`src/rtl/vga_timing_pkg.sv`:
```
// vga_timing_pkg: shared phase enum, 640x480@60 default timing, total helper.
package vga_timing_pkg;

    // Phase of one raster axis; both horizontal and vertical FSMs use it.
    typedef enum logic [1:0] {
        ACT = 2'd0,
        FP  = 2'd1,
        SYN = 2'd2,
        BP  = 2'd3
    } phase_t;

    localparam int POS_W   = 10;
    localparam int POS_MAX = 1 << POS_W;

    localparam int DEF_H_DISPLAY = 640;
    localparam int DEF_H_FRONT   = 16;
    localparam int DEF_H_SYNC    = 96;
    localparam int DEF_H_BACK    = 48;
    localparam int DEF_V_DISPLAY = 480;
    localparam int DEF_V_FRONT   = 10;
    localparam int DEF_V_SYNC    = 2;
    localparam int DEF_V_BACK    = 33;

    // Length of one axis (pixels per line or lines per frame).
    function automatic int axis_total(input int disp, input int front,
                                      input int sync, input int back);
        return disp + front + sync + back;
    endfunction

    function automatic int h_total(input int disp, input int front,
                                   input int sync, input int back);
        return axis_total(disp, front, sync, back);
    endfunction

    function automatic int v_total(input int disp, input int front,
                                   input int sync, input int back);
        return axis_total(disp, front, sync, back);
    endfunction

endpackage

```
`src/rtl/vga_axis_counter.sv`:
```
// vga_axis_counter: position counter plus ACT/FP/SYN/BP phase FSM for one axis.
// Exposes next-state position/phase so the top can register flags that line
// up with the position on the same cycle.
module vga_axis_counter
    import vga_timing_pkg::*;
#(
    parameter int DISPLAY = DEF_H_DISPLAY,
    parameter int FRONT   = DEF_H_FRONT,
    parameter int SYNC    = DEF_H_SYNC,
    parameter int BACK    = DEF_H_BACK
) (
    input  logic             clk,
    input  logic             rst,
    input  logic             i_tick,
    output logic [POS_W-1:0] o_pos,
    output logic [POS_W-1:0] o_pos_nxt,
    output phase_t           o_state_nxt,
    output logic             o_wrap
);

    localparam int TOTAL = axis_total(DISPLAY, FRONT, SYNC, BACK);
    localparam logic [POS_W-1:0] LAST      = POS_W'(TOTAL - 1);
    localparam logic [POS_W-1:0] FP_START  = POS_W'(DISPLAY);
    localparam logic [POS_W-1:0] SYN_START = POS_W'(DISPLAY + FRONT);
    localparam logic [POS_W-1:0] BP_START  = POS_W'(DISPLAY + FRONT + SYNC);

    // Elaboration guards: counters are 10 bits and every phase must exist.
    if (TOTAL > POS_MAX) begin : g_bad_total
        $error("vga_axis_counter: total %0d exceeds %0d", TOTAL, POS_MAX);
    end
    if (DISPLAY < 1 || FRONT < 1 || SYNC < 1 || BACK < 1) begin : g_bad_phase
        $error("vga_axis_counter: every phase length must be at least 1");
    end

    logic [POS_W-1:0] r_pos;
    phase_t           r_state;
    logic [POS_W-1:0] w_pos_nxt;
    phase_t           w_state_nxt;
    logic             w_wrap;

    // State register; reset parks on the last blanking position.
    always_ff @(posedge clk) begin
        if (rst) begin
            r_pos   <= LAST;
            r_state <= BP;
        end else begin
            r_pos   <= w_pos_nxt;
            r_state <= w_state_nxt;
        end
    end

    // Next position and phase; phase changes on the tick reaching a boundary.
    always_comb begin
        w_pos_nxt   = r_pos;
        w_state_nxt = r_state;
        w_wrap      = 1'b0;
        if (i_tick) begin
            if (r_pos == LAST) begin
                w_pos_nxt = '0;
                w_wrap    = 1'b1;
            end else begin
                w_pos_nxt = r_pos + POS_W'(1);
            end
            case (r_state)
                ACT:     if (w_pos_nxt == FP_START)  w_state_nxt = FP;
                FP:      if (w_pos_nxt == SYN_START) w_state_nxt = SYN;
                SYN:     if (w_pos_nxt == BP_START)  w_state_nxt = BP;
                BP:      if (w_wrap)                 w_state_nxt = ACT;
                default: w_state_nxt = BP;
            endcase
        end
    end

    assign o_pos       = r_pos;
    assign o_pos_nxt   = w_pos_nxt;
    assign o_state_nxt = w_state_nxt;
    assign o_wrap      = w_wrap;

endmodule

```
`src/rtl/vga_timing_gen.sv`:
```
// vga_timing_gen: raster timing source (hpos/vpos, visible, syncs, strobes,
// frame counter). Optional macro SYNC_DELAY_EN adds one pix_en-gated stage on
// hsync, vsync and visible to match the colour stage's sprite ROM read.
module vga_timing_gen
    import vga_timing_pkg::*;
#(
    parameter int H_DISPLAY  = DEF_H_DISPLAY,
    parameter int H_FRONT    = DEF_H_FRONT,
    parameter int H_SYNC     = DEF_H_SYNC,
    parameter int H_BACK     = DEF_H_BACK,
    parameter int V_DISPLAY  = DEF_V_DISPLAY,
    parameter int V_FRONT    = DEF_V_FRONT,
    parameter int V_SYNC     = DEF_V_SYNC,
    parameter int V_BACK     = DEF_V_BACK,
    parameter bit H_SYNC_POL = 1'b0,
    parameter bit V_SYNC_POL = 1'b0
) (
    input  logic             clk,
    input  logic             rst,
    input  logic             pix_en,
    output logic [POS_W-1:0] hpos,
    output logic [POS_W-1:0] vpos,
    output logic             visible,
    output logic             hsync,
    output logic             vsync,
    output logic             line_start,
    output logic             frame_start,
    output logic [POS_W-1:0] frame_count
);

    localparam logic [POS_W-1:0] V_SYN_START = POS_W'(V_DISPLAY + V_FRONT);
    localparam logic H_ACTIVE = H_SYNC_POL;
    localparam logic V_ACTIVE = V_SYNC_POL;

    logic [POS_W-1:0] w_hpos_nxt;
    logic [POS_W-1:0] w_vpos_nxt;
    phase_t           w_hstate_nxt;
    phase_t           w_vstate_nxt;
    logic             w_h_wrap;
    logic             w_unused_v_wrap;

    vga_axis_counter #(
        .DISPLAY (H_DISPLAY),
        .FRONT   (H_FRONT),
        .SYNC    (H_SYNC),
        .BACK    (H_BACK)
    ) u_h (
        .clk         (clk),
        .rst         (rst),
        .i_tick      (pix_en),
        .o_pos       (hpos),
        .o_pos_nxt   (w_hpos_nxt),
        .o_state_nxt (w_hstate_nxt),
        .o_wrap      (w_h_wrap)
    );

    vga_axis_counter #(
        .DISPLAY (V_DISPLAY),
        .FRONT   (V_FRONT),
        .SYNC    (V_SYNC),
        .BACK    (V_BACK)
    ) u_v (
        .clk         (clk),
        .rst         (rst),
        .i_tick      (w_h_wrap),
        .o_pos       (vpos),
        .o_pos_nxt   (w_vpos_nxt),
        .o_state_nxt (w_vstate_nxt),
        .o_wrap      (w_unused_v_wrap)
    );

    logic w_visible_nxt;
    logic w_hsync_nxt;
    logic w_vsync_nxt;
    logic w_fc_inc;

    // Flags decoded from next-state values so they align with hpos/vpos.
    always_comb begin
        w_visible_nxt = (w_hstate_nxt == ACT) && (w_vstate_nxt == ACT);
        w_hsync_nxt   = (w_hstate_nxt == SYN) ? H_ACTIVE : ~H_ACTIVE;
        w_vsync_nxt   = (w_vstate_nxt == SYN) ? V_ACTIVE : ~V_ACTIVE;
        w_fc_inc      = w_h_wrap && (w_vstate_nxt == SYN) &&
                        (w_vpos_nxt == V_SYN_START);
    end

    logic             r_visible;
    logic             r_hsync;
    logic             r_vsync;
    logic             r_line_start;
    logic             r_frame_start;
    logic [POS_W-1:0] r_frame_count;

    // Output registers; next-state values equal current ones when pix_en=0.
    always_ff @(posedge clk) begin
        if (rst) begin
            r_visible     <= 1'b0;
            r_hsync       <= ~H_ACTIVE;
            r_vsync       <= ~V_ACTIVE;
            r_line_start  <= 1'b0;
            r_frame_start <= 1'b0;
            r_frame_count <= '0;
        end else begin
            r_visible     <= w_visible_nxt;
            r_hsync       <= w_hsync_nxt;
            r_vsync       <= w_vsync_nxt;
            r_line_start  <= (w_hpos_nxt == '0);
            r_frame_start <= (w_hpos_nxt == '0) && (w_vpos_nxt == '0);
            if (w_fc_inc) r_frame_count <= r_frame_count + POS_W'(1);
        end
    end

`ifdef SYNC_DELAY_EN
    logic r_visible_d;
    logic r_hsync_d;
    logic r_vsync_d;

    // One pixel of delay on the colour-facing signals.
    always_ff @(posedge clk) begin
        if (rst) begin
            r_visible_d <= 1'b0;
            r_hsync_d   <= ~H_ACTIVE;
            r_vsync_d   <= ~V_ACTIVE;
        end else if (pix_en) begin
            r_visible_d <= r_visible;
            r_hsync_d   <= r_hsync;
            r_vsync_d   <= r_vsync;
        end
    end

    assign visible = r_visible_d;
    assign hsync   = r_hsync_d;
    assign vsync   = r_vsync_d;
`else
    assign visible = r_visible;
    assign hsync   = r_hsync;
    assign vsync   = r_vsync;
`endif

    assign line_start  = r_line_start;
    assign frame_start = r_frame_start;
    assign frame_count = r_frame_count;

endmodule

```
`config.mk`:
```
export PLATFORM = asap7
export DESIGN_NAME = vga_timing_gen
export DESIGN_NICKNAME = d
export VERILOG_FILES = /design/src/rtl/vga_timing_pkg.sv /design/src/rtl/vga_axis_counter.sv /design/src/rtl/vga_timing_gen.sv
export SDC_FILE = /design/constraint.sdc
export NUM_CORES = 1
export LEC_CHECK = 0
export ABC_AREA = 1
export BUFFER_PORTS_ARGS = -buffer_cell BUFx4_ASAP7_75t_R
export CAP_MARGIN = 30
export CORE_UTILIZATION = 59
export CORNER = TC
export DETAILED_ROUTE_END_ITERATION = 8
export PLACE_DENSITY_LB_ADDON = 0.15
export SYNTH_ARGS = -nofsm -noshare
export SYNTH_HDL_FRONTEND = slang
export SYNTH_HIERARCHICAL = 1
export SYNTH_MINIMUM_KEEP_SIZE = 0
export SYNTH_SLANG_ARGS = --single-unit
```
`constraint.sdc`:
```
# times in ps, capacitances in fF
create_clock -name clk -period 490 [get_ports clk]
set_input_delay 98 -clock clk [delete_from_list [all_inputs] [get_ports clk]]
set_output_delay 98 -clock clk [all_outputs]
set_load 0.5 [all_outputs]
```
Yosys cells after proc, flatten, opt, wreduce, memory -nomap -nowiden

Index checks and enable logic that the tools add are counted.

Output and inout bits: 35
Bits in registers: 39
Input port bits: 3
Logic and storage cells: 65

$add $sub $neg: 3
Eq/ne operators: 17
Mux-type cells: 25
Reduce and logical (&&, ||, !) cells: 10

Operators by type and width:

| kind                  | count |
|---|---|
| $mux 10               | 6 |
| $eq 10x10->1 const B  | 5 |
| $eq 10x9->1 const B   | 4 |
| $add 10x1->10 const B | 3 |
| $logic_not 10->1      | 2 |
| $mux 2                | 10 |
| $pmux 2 s4            | 2 |
| $eq 2x2->1 const B    | 6 |
| $logic_not 2->1       | 4 |
| $mux 1                | 7 |
| $eq 2x1->1 const B    | 2 |
| $logic_and 1x1->1     | 4 |

Logic depth before layout (Yosys ltp)

Gate-level depths: netlist of the first run.

Depth after elaboration: 12
Gate-level depth with buffers: 17
Mapped depth without buffers: 17

Hierarchy

Netlist of the first run, hierarchy kept.

By module, submodules not included:

| module                  | instances | cells an instance | sequential area each (sq um) | area each (sq um) |
|---|---|---|---|---|
| vga_timing_gen          | 1         | 128               | 4.374                        | 14.799 |
| vga_axis_counter at u_v | 1         | 119               | 3.499                        | 13.793 |
| vga_axis_counter at u_h | 1         | 113               | 3.499                        | 12.903 |

Worst setup path before layout of the first run

No wires, ideal clock.

Path kind: input to register
Start point: input pix_en
End point: register r_frame_count[0], in the netlist frame_count[0]
Stages: 14
Path buffers: 2
Data arrival time: 446.9 ps
Data required time: 469.5 ps
Library setup time: 20.5 ps
Slack: 22.7 ps
Cells stage by stage: BUFx4f INVx2 NOR2x1 AND3x1 INVx1 OR4x1 XOR2x2 NOR2x1 NOR2x1 NAND3x1 NOR2x2 BUFx12f XOR2x1 NOR2x2

Elaborated cells between the ends (all ways): 7
Classes of those cells: eq/ne: 2; mux: 3; reduce/logical: 2

RTL lines:

| item                    | RTL line               | RTL |
|---|---|---|
| start: declaration      | vga_timing_gen.sv:20   | `input logic pix_en,` |
| $mux 1                  | vga_axis_counter.sv:57 | `if (i_tick) begin` |
| named net w_h_wrap      | vga_timing_gen.sv:39   | `logic w_h_wrap;` |
| $mux 10                 | vga_axis_counter.sv:57 |  |
| named net w_vpos_nxt[9] | vga_timing_gen.sv:36   | `logic [POS_W-1:0] w_vpos_nxt;` |
| $eq 10x9->1             | vga_timing_gen.sv:83   | `(w_vpos_nxt == V_SYN_START);` |
| $logic_and 1x1->1       | vga_timing_gen.sv:82   | `w_fc_inc = w_h_wrap && (w_vstate_nxt == SYN) &&` |
| end signal: assignment  | vga_timing_gen.sv:108  | `if (w_fc_inc) r_frame_count <= r_frame_count + POS_W'(1);` |
| end: declaration        | vga_timing_gen.sv:91   | `logic [POS_W-1:0] r_frame_count;` |

The timed path passes the listed nets, and every way through them passes these cells.
A chain may end at the register's enable or synchronous reset.

Final worst setup path of the first run

Start point: register u_h.r_pos[1], in the netlist u_h/o_pos[1]
End point: register r_frame_count[3], in the netlist frame_count[3]

Elaborated cells between the ends (all ways): 10
Classes of those cells: eq/ne: 3; mux: 5; reduce/logical: 2

RTL lines:

| item                     | RTL line               | RTL |
|---|---|---|
| start: declaration       | vga_axis_counter.sv:35 | `logic [POS_W-1:0] r_pos;` |
| start signal: assignment | vga_axis_counter.sv:47 | `r_pos <= w_pos_nxt;` |
| $eq 10x10->1             | vga_axis_counter.sv:58 | `if (r_pos == LAST) begin` |
| $mux 1                   | vga_axis_counter.sv:58 |  |
| $mux 1 (2 in a row)      | vga_axis_counter.sv:57 |  |
| named net w_h_wrap       | vga_timing_gen.sv:39   |  |
| $mux 10                  | vga_axis_counter.sv:57 |  |
| named net w_vpos_nxt[9]  | vga_timing_gen.sv:36   |  |
| $eq 10x9->1              | vga_timing_gen.sv:83   |  |
| $logic_and 1x1->1        | vga_timing_gen.sv:82   |  |

The timed path passes the listed nets, and every way through them passes these cells. The select of a mux whose other input is x is not followed.

==> results.py, run 1 <==
metrics = {
    "clock_network": {
        "cts_tree": "built",
        "cts_hold_buf": 0,
        "cts_buffers": 5,
        "htree_num_levels": 2,
        "postCtsSetupBuffers": 0,
        "insertion_delay_ps": 55,
        "cts_resized": 0,
        "cts.sinks": 39,
        "cts_buffer_depth": 2,
        "clkTransAtPathRegs_ps": 42,
        "cts_root_buf": "BUFx2",
    },
    "job": {
        "maxCapViolations": 0,
    },
    "place": {
        "gp_congestion": 0.6046,
        "dp_cells": 454,
        "port_buffers": 37,
        "placed_area_sq_um": 46.54,
        "dp_hpwl_um": 560.3,
    },
    "global_route": {
        "grt_pass1_wl_um": 1162,
        "grt_max_degree": 22,
        "grt-ovfl-total": 0,
        "track_usage": 0.08113,
        "grt_pass1_vias": 2717,
    },
    "critical_path": {
        "worstSetupStartpoint": "u_h/o_pos[1]",
        "ff2ff_setup_slack_ps": 41,
        "required_ps": 530,
        "endpoint_kind": "flop",
        "cp.arrival_ps": 489,
        "r2r-end": "frame_count[3]",
        "reg2reg_from": "u_h/o_pos[1]",
        "worstPathBufferInverterCount": 2,
        "critPathMaxStageDelay_ps": 78,
        "cp.depth": 15,
        "startpoint_type": "flop",
        "crit_slowest_cell": "DFFHQNx1",
        "crit_fanout": 9,
        "cp-endpoint": "frame_count[3]",
        "critPathKind": "reg2reg",
        "cp_common_cell": "NOR2x1",
        "cp_cell_sequence": "NOR2x2, AND2x4, NAND2x2, NOR2x1, AND3x1, INVx1, OR4x1, XOR2x2, NOR2x1, NOR2x1, NAND3x1, NOR2x2, INVx2, NAND2x1, AOI21x1",
        "path_delay_family": "simple AND/OR/NAND/NOR gates",
        "r2r_cells": 15,
    },
    "detailed_routing": {
        "ant_nets": 0,
        "drt_iter0_drc": 19,
        "drc_errors": 0,
        "drtPass1Iterations": 3,
        "viasPerCell": 6.058,
        "post_drt_wl_per_cell_um": 1.491,
        "vias": 2799,
        "totalWireLength_um": 689,
    },
    "final_layout": {
        "finalInstanceArea_sq_um": 47.55,
        "drive_gt1_frac": 0.3109,
        "layout.nets": 404,
        "syn2layout_area_growth_pct": 14.58,
        "diodes": 0,
        "instances_no_fill": 462,
    },
    "timing": {
        "slew_viol_final": 0,
        "fin_crit_sh": 0.9163,
        "tightest_slew_ps": 124.2,
        "setup_tns_ps": 0,
        "fmax_mhz": 2227,
        "rsz0062_at_grt": "no",
        "finalClockSkew_ps": 6.521,
        "fin_crit_ps": 449.0,
        "setup_viol": 0,
        "relSlewSlack": 0.6118,
        "hold_viol": 0,
    },
    "die": {
        "ios": 38,
        "fp.coreArea_sq_um": 67.36,
        "chipHeight_um": 10.39,
        "die_area_sq_um": 107.9,
        "initial_core_util": 0.6160,
        "row_count": 30,
        "die_w_um": 10.39,
    },
    "yosys": {
        "syn_inst": 360,
        "synthFlopType": "DFFHQNx1",
        "syn_nets": 363,
        "netlist_area_sq_um": 41.50,
        "yosysWarnings": 34,
        "avgSynthCellArea_sq_um": 0.1153,
        "synthArstFlopShare": 0,
        "synth-seq-cells": 39,
        "synth-seq-area-share": 0.2741,
        "synth_cell_types": 34,
    },
    "power_and_ir_drop": {
        "internal_power_mw": 0.1674,
        "seqPwrFrac": 0.418,
        "peakVddDrop_mv": 1.683,
        "switching_share": 0.3708,
        "totalPowerFinal_mw": 0.2661,
        "power.switching_mw": 0.09867,
        "power.density_nw_per_um2": 5597,
        "leakagePower_nw": 45.52,
        "pwr-share-comb": 0.361,
        "clock_power_share": 0.221,
    },
    "status": {
        "status": "completed",
    },
    "hold_path": {
        "min_path_type": "reg2reg",
    },
}
==> synth_stat cells (10+ instances only) <==
cell type,count,area share
AND3x1,13,0.027
AO21x1,12,0.025
DFFHQNx1,39,0.27
INVx1,59,0.062
NAND3x1,10,0.039
NOR2x1,43,0.091
AND2x2,16,0.034
XOR2x2,14,0.054
AOI21x1,21,0.059
INVx2,19,0.027
OAI21x1,18,0.051
NAND2x1,40,0.084
==> cell usage in the layout (no fill, tap or decap), types with 2 or more instances in the layout <==
cell type	n
INVx2	19
BUFx2	5
OR3x1	8
BUFx4	37
NOR3x1	7
OR4x1	2
AOI21x1	21
AND5x1	2
NAND2x1	40
DFFHQNx1	39
NAND2x2	5
AND2x4	3
NOR2x1	43
NOR2x2	8
OAI21x1	18
XOR2x2	14
INVx1	59
OR2x2	4
NAND3x1	10
AND2x2	16
AND3x1	13
OA21x2	2
AO21x1	12
BUFx3	3
==> tightest hold or removal path, cell delays in order (launching register included) <==
cell and delay, ps:
DFFHQNx1 59, AOI21x1 11, OAI21x1 13, AOI21x1 8
==> final cells by class <==
class | count | area (sq um)
well taps | 60 | 1.750
clock buffers | 7 | 0.6853
fillers | 388 | 19.81
inverters | 79 | 3.791
clock inverters | 1 | 0.3208
repair buffers | 40 | 4.039
flip-flops and latches | 39 | 11.37
multi-input cells | 236 | 25.59
==> how the worst min path moves through the flow <==
stage	slack (ps)	cells past startpoint	from	end
global route	74	2	rst	frame_count[9]
CTS	72	3	frame_count[9]	frame_count[9]
finish	71	3	frame_count[9]	frame_count[9]
floorplan	71	3	frame_count[9]	frame_count[9]
detailed placement	73	3	frame_count[9]	frame_count[9]
global placement	73	3	frame_count[9]	frame_count[9]
==> flip-flops by register name (all words and copies together), names as in the netlist <==
signal and count:
frame_count 10, frame_start 1, hsync 1, line_start 1
u_h/o_pos 10, u_h/r_state 2, u_v/o_pos 10, u_v/r_state 2
visible 1, vsync 1
==> stage by stage <==
| stage | hold WS (ps) | utilization | worst slack [ps] |
|---|---|---|---|
| 4_1_cts | 72.15 | 0.7058 | 40.32 |
| 3_5_place_dp | 73.29 | 0.6909 | 22.93 |
| 5_1_grt | 73.80 | 0.7058 | 23.32 |
| 3_3_place_gp | 72.55 | 0.6909 | 29.29 |
| 6_report | 71.07 | 0.7058 | 41.01 |
| 2_1_floorplan | 70.84 | - | 22.68 |
==> per-layer routing <==
layer | routed length [um] | GRT usage
M7 | 0 | 0
M5 | 20 | 0.02128
M4 | 52 | 0.02269
M3 | 340 | 0.1645
M2 | 274 | 0.1830
M6 | 0 | 0
==> power groups by stage <==
stage | clock network, mW | registers (mW) | logic [mW]
floorplan | 0 | 0.115 | 0.0802
global placement | 0 | 0.116 | 0.0951
detailed placement | 0 | 0.116 | 0.0957
CTS | 0.0589 | 0.111 | 0.0964
global route | 0.0619 | 0.112 | 0.101
finish | 0.0589 | 0.111 | 0.0961
==> logic make-up (layout without fill, tap and decap cells) <==
family	count (synthesis)	after routing	share of synthesized area
and+or+nand+nor	165	165	0.4069
buffers and inverters	85	127	0.1093
AOI/OAI and AO/OA	55	55	0.1476
DFF	39	39	0.2741
xor gates and xnor gates	16	16	0.06219
(Power assumes the default switching activity.)
==> run 2, diff against run 1 <==
--- a/config.mk
+++ b/config.mk
@@ -5,10 +5,9 @@
 export SDC_FILE = /design/constraint.sdc
 export NUM_CORES = 1
 export LEC_CHECK = 0
-export ABC_AREA = 1
 export BUFFER_PORTS_ARGS = -buffer_cell BUFx4_ASAP7_75t_R
 export CAP_MARGIN = 30
-export CORE_UTILIZATION = 59
+export CORE_UTILIZATION = 58
 export CORNER = TC
 export DETAILED_ROUTE_END_ITERATION = 8
 export PLACE_DENSITY_LB_ADDON = 0.15
==> run 2 against run 1 <==
Compared with the run above: final area shrank 14%; global-route usage up 0.34 points; hold slack worse by 12 ps; cell count is 15% lower; utilization grew 0.19 points; sequential share of layout area increased by 3.8 points; register-to-register slack got worse by 27 ps; largest cell class unchanged; largest power group unchanged.
==> results.py, run 2 <==
metrics = {
    "yosys": {
        "yosysMostFrequentCell": "INVx1",
        "syn_nets": 294,
        "syn_inst": 291,
        "synth-seq-cells": 39,
        "synth_area_leaders": "DFFHQNx1, INVx1, XNOR2x2",
        "synth_common_cells": "INVx1, DFFHQNx1, AND2x2",
        "synth_cell_types": 35,
        "avgSynthCellArea_sq_um": 0.1190,
        "synthFlopType": "DFFHQNx1",
        "synth_top_area_frac": 0.3284,
        "synth_area_leader_cell": "DFFHQNx1",
        "netlist_area_sq_um": 34.63,
        "synth-seq-area-share": 0.3284,
        "yosysWarnings": 34,
        "synthArstFlopShare": 0,
    },
    "timing": {
        "setup_ws_ps": 14.10,
        "whs_ps": 59.40,
        "hold_viol": 0,
        "setup_viol": 0,
        "fin_crit_ps": 475.9,
        "fin_crit_sh": 0.9712,
        "tightest_slew_ps": 77.77,
        "finalClockSkew_ps": 4.397,
        "fmax_mhz": 2101,
        "relSlewSlack": 0.7570,
        "slew_viol_final": 0,
        "rsz0062_at_grt": "no",
    },
    "global_route": {
        "grt-ovfl-total": 0,
        "grt_max_degree": 24,
        "track_usage": 0.08458,
        "grt_pass1_vias": 2496,
        "grt_pass1_wl_um": 1073,
    },
    "clock_network": {
        "postCtsSetupBuffers": 0,
        "cts_resized": 0,
        "htree_num_levels": 2,
        "cts_root_buf": "BUFx2",
        "cts_buffer_depth": 2,
        "cts_hold_buf": 0,
        "cts_buffers": 5,
        "clkTransAtPathRegs_ps": 35,
        "cts.sinks": 39,
        "insertion_delay_ps": 53,
        "cts_tree": "built",
    },
    "power_and_ir_drop": {
        "switching_share": 0.3077,
        "leakagePower_nw": 42.44,
        "peakVddDrop_mv": 1.576,
        "internal_power_mw": 0.1734,
        "power.density_nw_per_um2": 6107,
        "seqPwrFrac": 0.458,
        "power.switching_mw": 0.07709,
        "pwr-share-comb": 0.331,
        "clock_power_share": 0.212,
    },
    "job": {
        "maxCapViolations": 0,
    },
    "detailed_routing": {
        "drtPass1Iterations": 3,
        "wl_m4_um": 62,
        "totalWireLength_um": 639,
        "viasPerCell": 6.684,
        "drc_errors": 0,
        "wl_m2_um": 254,
        "ant_nets": 0,
        "drt_iter0_drc": 28,
        "vias": 2640,
        "post_drt_wl_per_cell_um": 1.618,
        "wl_m3_um": 304,
        "maxUsedRoutingLayer": "M5",
    },
    "final_layout": {
        "layout_common_cells": "INVx1, DFFHQNx1, BUFx4, AND2x2, OR2x2",
        "syn2layout_area_growth_pct": 18.49,
        "layout.nets": 341,
        "drive_gt1_frac": 0.3953,
        "diodes": 0,
        "final_common_cell": "INVx1",
        "finalInstanceArea_sq_um": 41.03,
    },
    "critical_path": {
        "ff2ff_setup_slack_ps": 14,
        "critPathKind": "reg2reg",
        "startpoint_type": "flop",
        "cp.arrival_ps": 518,
        "crit_fanout": 6,
        "required_ps": 532,
        "endpoint_kind": "flop",
    },
    "die": {
        "die_w_um": 9.726,
        "row_count": 28,
        "chipHeight_um": 9.726,
        "die_area_sq_um": 94.60,
        "initial_core_util": 0.5973,
        "fp.coreArea_sq_um": 57.97,
        "ios": 38,
    },
    "place": {
        "pre_cts_ws_ps": 0.6011,
        "placed_area_sq_um": 40.30,
        "dp_hpwl_um": 492,
        "gp_congestion": 0.5680,
        "port_buffers": 37,
    },
    "status": {
        "status": "completed",
    },
    "hold_path": {
        "min_path_type": "reg2reg",
    },
}
run 2: power groups by stage:
stage	registers, mW	logic [mW]	clock network, mW
after global placement	0.119	0.0821	0
final	0.115	0.0829	0.0530
after CTS	0.115	0.0830	0.0534
after detailed placement	0.119	0.0825	0
after floorplan	0.117	0.0679	0
after global routing	0.115	0.0874	0.0556
run 2: area by class of cell:
type                    count  area [sq um]
inverters                  54         2.464
fillers                   317         16.94
multi-input cells         189         19.96
flip-flops and latches     39         11.37
clock buffers               8        0.7144
repair buffers             49         4.884
well taps                  56         1.633
run 2: path summary, 6_finish.rpt:
path             startpoint             end  cells after the start
max reg2reg    u_h/o_pos[9]  frame_count[9]                     13
max            u_h/o_pos[9]  frame_count[9]                     13
min reg2reg  frame_count[0]  frame_count[0]                      1
min          frame_count[0]  frame_count[0]                      1
run 2: routing by layer:
metal	up-vias	GRT usage
M3	144	0.1634
M4	25	0.02784
M1	1072	-
M5	0	0.02375
M2	1399	0.1955
M6	0	0
M7	-	0
run 2: cells by family after synthesis:
group | count (synthesis) | synth area share
AND/OR/NAND/NOR | 131 | 0.3592
buffers and inverters | 63 | 0.09558
AO/OA/AOI/OAI | 42 | 0.1415
flip-flops | 39 | 0.3284
XOR/XNOR | 16 | 0.07537
run 2: critical path: stages, from the launching register on:
cell and delay, ps:
DFFHQNx1 61, OR2x2 28, OR3x1 34, OR4x1 41
INVx2 16, INVx4 8, OR5x1 54, OAI21x1 20
AOI21x1 15, OR4x1 44, OR2x2 28, OR5x2 69
OAI21x1 16, AND3x2 29
run 2: metrics by stage:
stage | instances | util | TNS [ps] | total power, mW
2_1_floorplan | 291 | - | -35.20 | 0.1847
3_3_place_gp | 387 | 0.6952 | 0 | 0.2010
3_5_place_dp | 387 | 0.6952 | 0 | 0.2015
4_1_cts | 395 | 0.7075 | 0 | 0.2510
5_1_grt | 395 | 0.7077 | 0 | 0.2583
6_report | 395 | 0.7077 | 0 | 0.2506
